**src/rtl/reg_write_arbiter_pkg.sv**
```systemverilog
// Shared types and constants for the register-write arbiter slice.
package reg_write_arbiter_pkg;

  localparam int DEF_DATA_W   = 8;
  localparam int DEF_NUM_REQ  = 3;
  localparam int DEF_NUM_REGS = 4;
  localparam int ADDR_W       = 2;

  typedef enum logic [1:0] {
    IDLE = 2'b00,
    LOAD = 2'b01,
    ACK  = 2'b10
  } state_t;

  // Index width for n requesters; never collapses to zero bits.
  function automatic int idx_width(int n);
    return (n > 1) ? $clog2(n) : 1;
  endfunction

endpackage

```
**src/rtl/reg_write_arbiter_if.sv**
```systemverilog
// Requester-side handshake plus the shared write bus to the register bank.
interface reg_write_arbiter_if
  import reg_write_arbiter_pkg::*;
#(
  parameter int DATA_W   = DEF_DATA_W,
  parameter int NUM_REQ  = DEF_NUM_REQ,
  parameter int NUM_REGS = DEF_NUM_REGS
) ();

  logic [NUM_REQ-1:0]        req;
  logic [NUM_REQ*ADDR_W-1:0] addr;
  logic [NUM_REQ*DATA_W-1:0] data;
  logic [NUM_REQ-1:0]        gnt;
  logic [NUM_REGS-1:0]       wr_load;
  logic [DATA_W-1:0]         wr_data;
  logic                      busy;

  // Requesters and the register bank.
  modport master (
    output req, addr, data,
    input  gnt, wr_load, wr_data, busy
  );

  // The arbiter itself.
  modport slave (
    input  req, addr, data,
    output gnt, wr_load, wr_data, busy
  );

endinterface

```
**src/rtl/reg_write_arbiter_rr_pick.sv**
```systemverilog
// Combinational round-robin picker: searches upward from ptr+1, wrapping.
module rr_pick
  import reg_write_arbiter_pkg::*;
#(
  parameter int NUM_REQ = DEF_NUM_REQ,
  parameter int IDX_W   = idx_width(NUM_REQ)
) (
  input  logic [NUM_REQ-1:0] req,
  input  logic [IDX_W-1:0]   ptr,
  output logic [NUM_REQ-1:0] grant,
  output logic               valid
);

  // First set request at offsets 1..NUM_REQ from ptr wins; ptr itself is last.
  always_comb begin
    // NOTE: defaults come first so every path drives grant/valid and no latch is inferred.
    grant = '0;
    valid = 1'b0;
    for (int off = 1; off <= NUM_REQ; off++) begin
      for (int i = 0; i < NUM_REQ; i++) begin
        if (!valid && req[i] && (i == (int'(ptr) + off) % NUM_REQ)) begin
          grant[i] = 1'b1;
          valid    = 1'b1;
        end
      end
    end
  end

endmodule

```
**src/rtl/reg_write_arbiter.sv**
```systemverilog
// Round-robin arbiter funnelling requester writes onto one register-bank bus.
// IDLE picks a winner, LOAD pulses wr_load for one cycle, ACK pulses gnt.
module reg_write_arbiter
  import reg_write_arbiter_pkg::*;
#(
  parameter int DATA_W   = DEF_DATA_W,
  parameter int NUM_REQ  = DEF_NUM_REQ,
  parameter int NUM_REGS = DEF_NUM_REGS
) (
  input logic                clk,
  input logic                clr,
  reg_write_arbiter_if.slave bus
);

  localparam int IDX_W = idx_width(NUM_REQ);

  state_t             state;
  logic [IDX_W-1:0]   ptr;
  logic [IDX_W-1:0]   winner;
  logic [NUM_REQ-1:0] pick_grant;
  logic               pick_valid;
  logic [IDX_W-1:0]   pick_idx;
  logic [ADDR_W-1:0]  pick_addr;
  logic [DATA_W-1:0]  pick_data;

  rr_pick #(
    .NUM_REQ (NUM_REQ),
    .IDX_W   (IDX_W)
  ) u_rr_pick (
    .req   (bus.req),
    .ptr   (ptr),
    .grant (pick_grant),
    .valid (pick_valid)
  );

  // Turn the one-hot winner into an index and steer out its addr/data slices.
  always_comb begin
    pick_idx  = '0;
    pick_addr = '0;
    pick_data = '0;
    for (int i = 0; i < NUM_REQ; i++) begin
      if (pick_grant[i]) begin
        pick_idx  = IDX_W'(i);
        pick_addr = bus.addr[i*ADDR_W +: ADDR_W];
        pick_data = bus.data[i*DATA_W +: DATA_W];
      end
    end
  end

  // Control FSM with registered outputs; the winner's request is captured on
  // IDLE->LOAD, so input churn during LOAD/ACK cannot disturb the write.
  always_ff @(posedge clk) begin
    // NOTE: non-blocking assignments make every register update from pre-edge values.
    if (clr) begin
      state       <= IDLE;
      ptr         <= IDX_W'(NUM_REQ - 1);
      winner      <= '0;
      bus.gnt     <= '0;
      bus.wr_load <= '0;
      bus.wr_data <= '0;
      bus.busy    <= 1'b0;
    end else begin
      unique case (state)
        IDLE: begin
          if (pick_valid) begin
            state       <= LOAD;
            winner      <= pick_idx;
            bus.wr_load <= NUM_REGS'(1) << pick_addr;
            bus.wr_data <= pick_data;
            bus.busy    <= 1'b1;
          end
        end
        LOAD: begin
          state       <= ACK;
          bus.wr_load <= '0;
          bus.gnt     <= NUM_REQ'(1) << winner;
          ptr         <= winner;
        end
        ACK: begin
          state    <= IDLE;
          bus.gnt  <= '0;
          bus.busy <= 1'b0;
        end
        default: begin
          state       <= IDLE;
          bus.gnt     <= '0;
          bus.wr_load <= '0;
          bus.busy    <= 1'b0;
        end
      endcase
    end
  end

endmodule
```
**src/flat_wrapper.sv**
```systemverilog
// flat-port wrapper written by rule: the top's interface ports become plain ports
module reg_write_arbiter_flat import reg_write_arbiter_pkg::*;
#(
  parameter int DATA_W   = DEF_DATA_W,
  parameter int NUM_REQ  = DEF_NUM_REQ,
  parameter int NUM_REGS = DEF_NUM_REGS
)
  (clk, clr, bus_req, bus_addr, bus_data, bus_gnt, bus_wr_load, bus_wr_data, bus_busy);
  reg_write_arbiter_if #(.DATA_W(DATA_W), .NUM_REQ(NUM_REQ), .NUM_REGS(NUM_REGS)) bus_i ();
  input logic clk;
  input logic clr;
  input wire logic [$bits(bus_i.req)-1:0] bus_req;
  input wire logic [$bits(bus_i.addr)-1:0] bus_addr;
  input wire logic [$bits(bus_i.data)-1:0] bus_data;
  output wire logic [$bits(bus_i.gnt)-1:0] bus_gnt;
  output wire logic [$bits(bus_i.wr_load)-1:0] bus_wr_load;
  output wire logic [$bits(bus_i.wr_data)-1:0] bus_wr_data;
  output wire logic [$bits(bus_i.busy)-1:0] bus_busy;
  assign bus_i.req = bus_req;
  assign bus_i.addr = bus_addr;
  assign bus_i.data = bus_data;
  assign bus_gnt = bus_i.gnt;
  assign bus_wr_load = bus_i.wr_load;
  assign bus_wr_data = bus_i.wr_data;
  assign bus_busy = bus_i.busy;
  reg_write_arbiter #(.DATA_W(DATA_W), .NUM_REQ(NUM_REQ), .NUM_REGS(NUM_REGS)) u_core (.clk(clk), .clr(clr), .bus(bus_i));
endmodule
```
**config.mk**
```make
export PLATFORM = asap7
export DESIGN_NAME = reg_write_arbiter_flat
export DESIGN_NICKNAME = d
export VERILOG_FILES = /design/src/rtl/reg_write_arbiter_pkg.sv /design/src/rtl/reg_write_arbiter_if.sv /design/src/rtl/reg_write_arbiter_rr_pick.sv /design/src/rtl/reg_write_arbiter.sv /design/src/flat_wrapper.sv
export SDC_FILE = /design/constraint.sdc
export NUM_CORES = 1
export LEC_CHECK = 0
export BUFFER_PORTS_ARGS = -buffer_cell BUFx2_ASAP7_75t_R
export CAP_MARGIN = 20
export CORE_UTILIZATION = 53
export CORNER = TC
export DETAILED_ROUTE_END_ITERATION = 8
export HOLD_SLACK_MARGIN = 5.0
export PLACE_DENSITY = 0.86
export SYNTH_ARGS = -nofsm -noshare
export SYNTH_HDL_FRONTEND = slang
export SYNTH_SLANG_ARGS = --single-unit
```
**constraint.sdc**
```tcl
# times in ps, capacitances in fF
create_clock -name clk -period 400 [get_ports clk]
set_input_delay 40 -clock clk [delete_from_list [all_inputs] [get_ports clk]]
set_output_delay 40 -clock clk [all_outputs]
set_load 10 [all_outputs]
```
==> Yosys cells after proc, flatten, opt, wreduce, memory -nomap -nowiden <==
Cells that the tools add are included.
{ "classes": {"n_lt_le_gt_ge": 0, "n_bitwise": 2, "div": 3, "n_eq_ne": 9, "muxes": 32, "shifts": 2, "add_sub_neg": 3, "n_reduce_logical": 32, "n_mul": 0} }
{ "op_table": {"columns": ["operator", "n"], "rows": [
  ["$eq A2 B32 Y1 const A", 3],
  ["$eq A3 B32 Y1 const A", 3],
  ["$logic_not A32 Y1", 3],
  ["$mod A32 B3 Y32 const B", 3],
  ["$mux W8", 3],
  ["$mux W1", 19],
  ["$logic_and A1 B1 Y1", 17],
  ["$mux W2", 5],
  ["$logic_not A1 Y1", 8],
  ["$pmux W4 S2", 1],
  ["$add A2 B2 Y3 const B", 2],
  ["$pmux W3 S2", 1],
  ["$reduce_and A2 Y1", 3],
  ["$mux W4", 1],
  ["$pmux W2 S2", 1],
  ["$shl A1 B2 Y4 const A", 1],
  ["$add A2 B1 Y3 const B", 1],
  ["$shl A1 B2 Y3 const A", 1],
  ["$eq A2 B1 Y1 const B", 1],
  ["$eq A2 B2 Y1 const B", 1],
  ["$logic_not A2 Y1", 1],
  ["$ne A2 B1 Y1 const B", 1],
  ["$not A1 Y1", 2],
  ["$pmux W1 S2", 1]
]} }
{ "word_totals": {"word_cells": 90, "rom_bits": 0, "ramBits": 0, "out_inout_bits": 16, "latchBits": 0, "mem_count": 0, "register_bits": 22} }

==> Depth between registers and ports, before layout <==
{ "logic_depth": {"depth_word": 41, "depth_mapped": 7, "mapped_depth_nobuf": 6} }

==> By module <==
From an unflattened synthesis, not the netlist that was laid out.
{ "unflattened": {"cells_unflattened": 143, "hier_area_um2": 17.350} }
{ "modules_own_cells": {"columns": ["mod", "area_each_um2", "instances", "cells_each", "seq_area_each_um2"], "rows": [
  ["reg_write_arbiter", 16.038, 1, 130, 6.415],
  ["rr_pick", 1.312, 1, 13, 0.000]
]} }

==> Worst setup path before layout <==
No wires, ideal clock.
{ "synth_path": {"path_kind": "reg-to-reg", "startpoint": "register u_core.state[0]", "endpoint": "register, netlist name u_core.bus.wr_load[0]", "t_arrival_ps": 229.9, "n_path_buf": 2, "setup_time_ps": 21.2, "path_stages_with_launch": 7, "path_slack_ps": 148.9, "required_ps": 378.8, "cell_sequence": "DFFHQNx1 INVx1 OR2x2 BUFx2 BUFx3 OR3x1 AOI21x1"} }
{ "synth_between": {"elab_chain_cells": 3, "elab_cells_between_ends": 6, "cone_classes": "eq/ne (2); mux (1); bitwise (1); reduce/logical (2)"} }
{ "synth_lines": {"columns": ["item", "line_no", "rtl"], "rows": [
  ["from (decl)", "reg_write_arbiter.sv:17", "state_t state;"],
  ["from (signal assigned)", "reg_write_arbiter.sv:55", "state <= IDLE;"],
  ["from (signal assigned)", "reg_write_arbiter.sv:66", "state <= LOAD;"],
  ["from (signal assigned)", "reg_write_arbiter.sv:74", "state <= ACK;"],
  ["$logic_not A2 Y1 / $eq A2 B2 Y1 (equally long branches)", "reg_write_arbiter.sv:63", "unique case (state)"],
  ["$ne A2 B1 Y1 (no line) / $not A1 Y1 (equally long branches)", null, null],
  ["$reduce_and A2 Y1 (no line)", null, null]
]} }
Parallel ways exist; a longest one is shown, timed or not.
A chain may end at the register's enable or synchronous reset.

==> Worst setup path after layout <==
{ "layout_path": {"startpoint": "register u_core.ptr[1]", "endpoint": "register, netlist name u_core.bus.wr_load[3]"} }
{ "layout_between": {"elab_chain_cells": 41, "elab_cells_between_ends": 65, "cone_classes": "add/sub (3); div (3); eq/ne (7); shift (1); mux (22); reduce/logical (29)"} }
{ "layout_lines": {"columns": ["item", "line_no", "rtl"], "rows": [
  ["from (decl)", "reg_write_arbiter.sv:18", "logic [IDX_W-1:0] ptr;"],
  ["from (signal assigned)", "reg_write_arbiter.sv:56", "ptr <= IDX_W'(NUM_REQ - 1);"],
  ["from (signal assigned)", "reg_write_arbiter.sv:77", "ptr <= winner;"],
  ["$add A2 B1 Y3", "reg_write_arbiter_rr_pick.sv:21", "if (!valid && req[i] && (i == (int'(ptr) + off) % NUM_REQ)) begin"],
  ["$mod A32 B3 Y32", "reg_write_arbiter_rr_pick.sv:21", null],
  ["$logic_not A32 Y1", "reg_write_arbiter_rr_pick.sv:21", null],
  ["$logic_and A1 B1 Y1", "reg_write_arbiter_rr_pick.sv:21", null],
  ["$mux W1", "reg_write_arbiter_rr_pick.sv:21", null],
  ["$logic_not A1 Y1", "reg_write_arbiter_rr_pick.sv:21", null],
  ["$logic_and A1 B1 Y1 (2 in a row)", "reg_write_arbiter_rr_pick.sv:21", null],
  ["$mux W1", "reg_write_arbiter_rr_pick.sv:21", null],
  ["[... 23 more ...]", null, null],
  ["$mux W1", "reg_write_arbiter_rr_pick.sv:21", null],
  ["$logic_not A1 Y1", "reg_write_arbiter_rr_pick.sv:21", null],
  ["$logic_and A1 B1 Y1 (2 in a row)", "reg_write_arbiter_rr_pick.sv:21", null],
  ["$mux W1", "reg_write_arbiter_rr_pick.sv:21", null],
  ["$mux W2", "reg_write_arbiter.sv:42", "if (pick_grant[i]) begin"],
  ["$shl A1 B2 Y4", "reg_write_arbiter.sv:68", "bus.wr_load <= NUM_REGS'(1) << pick_addr;"],
  ["$mux W4", "reg_write_arbiter.sv:65", "if (pick_valid) begin"],
  ["$pmux W4 S2", "reg_write_arbiter.sv:63", null]
]} }
Parallel ways exist; a longest one is shown, timed or not. The select of a mux whose other input is x is not followed.

==> Flow_metrics.wiki <==
{| class="wikitable"
! Metric !! Value
|-
| Outcome || completed
|-
| Setup skew after layout || 3.78 ps
|-
| Clock network fraction of total power || 17.9%
|-
| Main combinational cell family by area after synthesis || compound AO/OA/AOI/OAI gates
|-
| Basic-gate share of the synthesized area counting and, or, nand and nor cells || 19.5%
|-
| Longest individual stage delay on the worst path || 70 ps
|-
| Synthesized-area fraction occupied by ao, oa, aoi and oai cells || 30.7%
|-
| Placed standard-cell area || 20.7 sq um
|-
| Post-synthesis adder-cell area fraction || 0%
|-
| Growth of design area from synthesis to finish || 27.4%
|-
| Average wire per cell in the routed design || 1.56 um
|-
| # diodes || 0
|-
| Gate count of the mapped netlist || 131
|-
| Routed M4 length || 31 um
|-
| Minimum hold slack || 10.6 ps
|-
| Post-detailed-routing wire length || 338 um
|-
| Syn. warnings || 1
|-
| Crit Reg-Reg Endpoint || u_core.bus.wr_load[3]$_SDFFE_PP0P_
|-
| Slack of the worst reg-to-reg path || 122 ps
|-
| Average instance area after synthesis || 0.126 sq um
|-
| Post-CTS setup buffers || 0
|-
| Final std cell area, no fill || 21.0 sq um
|-
| Clk pin slew, worst setup/hold paths || 37 ps
|-
| Routed via count divided by cell count || 6.28
|-
| Max-cap violation count || 0
|-
| Number of instances in the placed design || 213
|-
| Largest driver fanout on the critical path || 11
|-
| Hold Crit Class || in -> reg
|-
| Antenna violation net count after detailed routing || 0
|-
| Routed M2 length || 117 um
|-
| PortBufs || 50
|-
| Required time at the worst-slack endpoint || 439 ps
|-
| Clock sink count || 22
|-
| P_int || 0.114 mW
|-
| Endpoint class of the critical path || flip-flop
|-
| Clk root buf || BUFx2_ASAP7_75t_R
|-
| Effective utilization at floorplan || 55.5%
|-
| Count of non-filler cells in the finished layout || 217
|-
| Post-route clock period utilization || 69.6%
|-
| Async set-reset flop share out of synthesis || 0%
|-
| M3 routed wirelength || 155 um
|-
| Die W || 7.58 um
|-
| Overall routing resource usage || 7.45%
|-
| Share of the synthesized netlist area taken by xor and xnor gates || 0%
|-
| Number of hold buffers added after cts || 0
|-
| Final Critical Period || 278 ps
|-
| Critical register-to-register path startpoint || u_core.ptr[1]$_SDFFE_PP1P_
|-
| Vias post-DR || 1362
|-
| Global route overflow || 0
|-
| Max Root-Sink Buffers || 2
|-
| Maximum number of pins on one net before global-route repair || 24
|-
| Number of library cell types mapped by synthesis || 22
|-
| Pin slew with the least headroom to its limit || 101 ps
|-
| Kind of cell adding the most delay to the critical path || compound AO/OA/AOI/OAI gates
|-
| Total nets after synthesis || 166
|-
| Critical Path, Cell by Cell || INVx3, AO21x1, AOI221x1, AO221x2, AND3x1, AO32x1
|-
| Launching element of the worst setup path || u_core.ptr[1]$_SDFFE_PP1P_
|-
| Max Slew Vio Count || 0
|-
| Worst-case setup slack after placement || 121 ps
|-
| Upper clock frequency limit || 3590 MHz
|-
| Cts repair resizes || 0
|-
| Total net switching power || 0.0642 mW
|-
| Combinational power share || 37.0%
|-
| Total Power Consumption || 0.178 mW
|-
| Flip-flop and latch count after synthesis || 22
|-
| PwrDens || 8470 nW/um^2
|-
| Portion of the post-synthesis area used by sequential elements || 38.9%
|-
| Post-synthesis instance area || 16.5 sq um
|-
| Setup repair after global routing missed its margin || no
|-
| Switching Share || 36.1%
|-
| Top-level port count || 51
|-
| Worst Path Arrival || 318 ps
|-
| Normalized max-slew margin || 68.5%
|-
| Reported leakage power || 16.7 nW
|-
| Iteration-0 DRC Markers || 28
|-
| Height of the die || 7.58 um
|-
| Area of the placeable core || 29.7 sq um
|-
| Setup Total Neg Slack || 0 ps
|-
| Latest clock arrival within the worst-skew pair || 48 ps
|-
| Final worst setup slack || 122 ps
|-
| Final number of hold-violating endpoints || 0
|-
| Startpoint-to-endpoint class of the critical path || reg -> reg
|-
| CTS tree || built
|-
| Primary flip-flop cell chosen by synthesis mapping || DFFHQNx1_ASAP7_75t_R
|-
| Via count of the first global-routing pass || 1396
|-
| Critical Path Slowest Stage Cell || DFFHQNx1_ASAP7_75t_R
|-
| Worst-case reg-to-reg path depth || 6
|-
| Type of origin of the critical path || flip-flop
|-
| Crit path depth || 6
|-
| DRC viols || 0
|-
| Critical Path End || u_core.bus.wr_load[3]$_SDFFE_PP0P_
|-
| Routability Congestion || 0.492
|-
| Placed wire-length estimate || 275 um
|-
| Share of final-layout standard cells stronger than drive strength 1 || 49.2%
|-
| CP Buf/Inv Count || 1
|-
| Number of buffers created by CTS || 3
|-
| VDD IR-drop max || 0.00475 V
|-
| Number of search-and-repair iterations in the first detailed-routing pass || 4
|-
| Total Nets Final || 213
|-
| Finished Core Util || 70.7%
|-
| Row count || 20
|-
| Filler cells || 169
|-
| Wire length of the first global-routing pass || 563 um
|-
| DIE AREA || 57.5 sq um
|-
| Sequential power share || 45.1%
|-
| Finish-stage setup viols || 0
|-
| CTS HTree Levels || 1
|}
## worst reg2reg max path, delay by kind of cell, from the launching register on
kind | cells | stage delay (ps)
compound gates | 4 | 155
buf+inv | 1 | 16
flops | 1 | 70
simple gates | 1 | 29
## flip-flops by register name, indices dropped and copies added, names as in the netlist
signal,count
u_core.bus.wr_data,8
u_core.bus.wr_load,4
u_core.bus.gnt,3
u_core.ptr,2
u_core.state,2
u_core.winner,2
u_core.bus.busy,1
## power by group through the flow
stage / logic [mW] / clock network (mW) / registers [mW]
5_1_grt: 0.0684 / 0.0340 / 0.0808
6_report: 0.0659 / 0.0319 / 0.0802
3_3_place_gp: 0.0652 / 0 / 0.0830
2_1_floorplan: 0.0542 / 0 / 0.0821
3_5_place_dp: 0.0658 / 0 / 0.0831
4_1_cts: 0.0660 / 0.0324 / 0.0802
## cells by family after synthesis
kind of cell    count (synthesis)
flops                          22
compound gates                 39
simple gates                   36
buf+inv                        34
## cell type report
type,instances,area (sq um),area share [%]
Clock buffer,4,0.335,1.60
Tap cell,40,1.17,5.55
Multi-Input combinational cell,75,8.30,39.5
Timing Repair Buffer,50,3.65,17.3
Sequential cell,22,6.42,30.5
Inverter,26,1.17,5.55
## synthesized netlist by cell type (2+ instances only)
master | number | area (sq um)
OA211x2_ASAP7_75t_R | 14 | 1.63
BUFx3_ASAP7_75t_R | 3 | 0.262
AO222x2_ASAP7_75t_R | 8 | 1.40
AO21x1_ASAP7_75t_R | 5 | 0.437
AND3x1_ASAP7_75t_R | 9 | 0.787
OR3x1_ASAP7_75t_R | 4 | 0.350
NOR2x1_ASAP7_75t_R | 5 | 0.437
AND2x2_ASAP7_75t_R | 4 | 0.350
OA21x2_ASAP7_75t_R | 3 | 0.306
NAND2x1_ASAP7_75t_R | 12 | 1.05
BUFx2_ASAP7_75t_R | 5 | 0.365
INVx1_ASAP7_75t_R | 25 | 1.09
DFFHQNx1_ASAP7_75t_R | 22 | 6.42
AO221x2_ASAP7_75t_R | 2 | 0.321
AO32x1_ASAP7_75t_R | 3 | 0.350
## worst min-delay path by stage
stage / start / to / slack, ps / depth (start not counted)
CTS: clr / u_core.bus.wr_load[0]$_SDFFE_PP0P_ / 9 / 2
finish: clr / u_core.bus.wr_load[0]$_SDFFE_PP0P_ / 11 / 2
global placement: u_core.bus.wr_load[3]$_SDFFE_PP0P_ / u_core.bus.wr_load[3]$_SDFFE_PP0P_ / 67 / 2
floorplan: clr / u_core.bus.wr_load[0]$_SDFFE_PP0P_ / 64 / 2
detailed placement: clr / u_core.bus.wr_load[0]$_SDFFE_PP0P_ / 68 / 2
global route: clr / u_core.bus.wr_load[0]$_SDFFE_PP0P_ / 9 / 2
## per-layer routing
metal,vias to the layer above,share of wire (%),track usage [%]
M7,-,0,0
M6,0,0,0
M5,0,9.8,5.02
M4,36,9.2,2.85
M3,91,46,14.3
M2,680,35,14.5
M1,555,-,-
## placed cells by master, fill, tap and decap left out, drive strengths merged
cell     n
OA21     3
INV     26
AO22     1
OA211   14
OR3      4
AND3     9
AND2     4
AOI211   1
AOI21    1
NOR2     5
NAND2   12
NOR3     1
OR2      1
DFFHQN  22
AO32     3
AO21     5
BUF     54
AOI221   1
AO222    8
AO221    2
(Power assumes the default switching activity.)
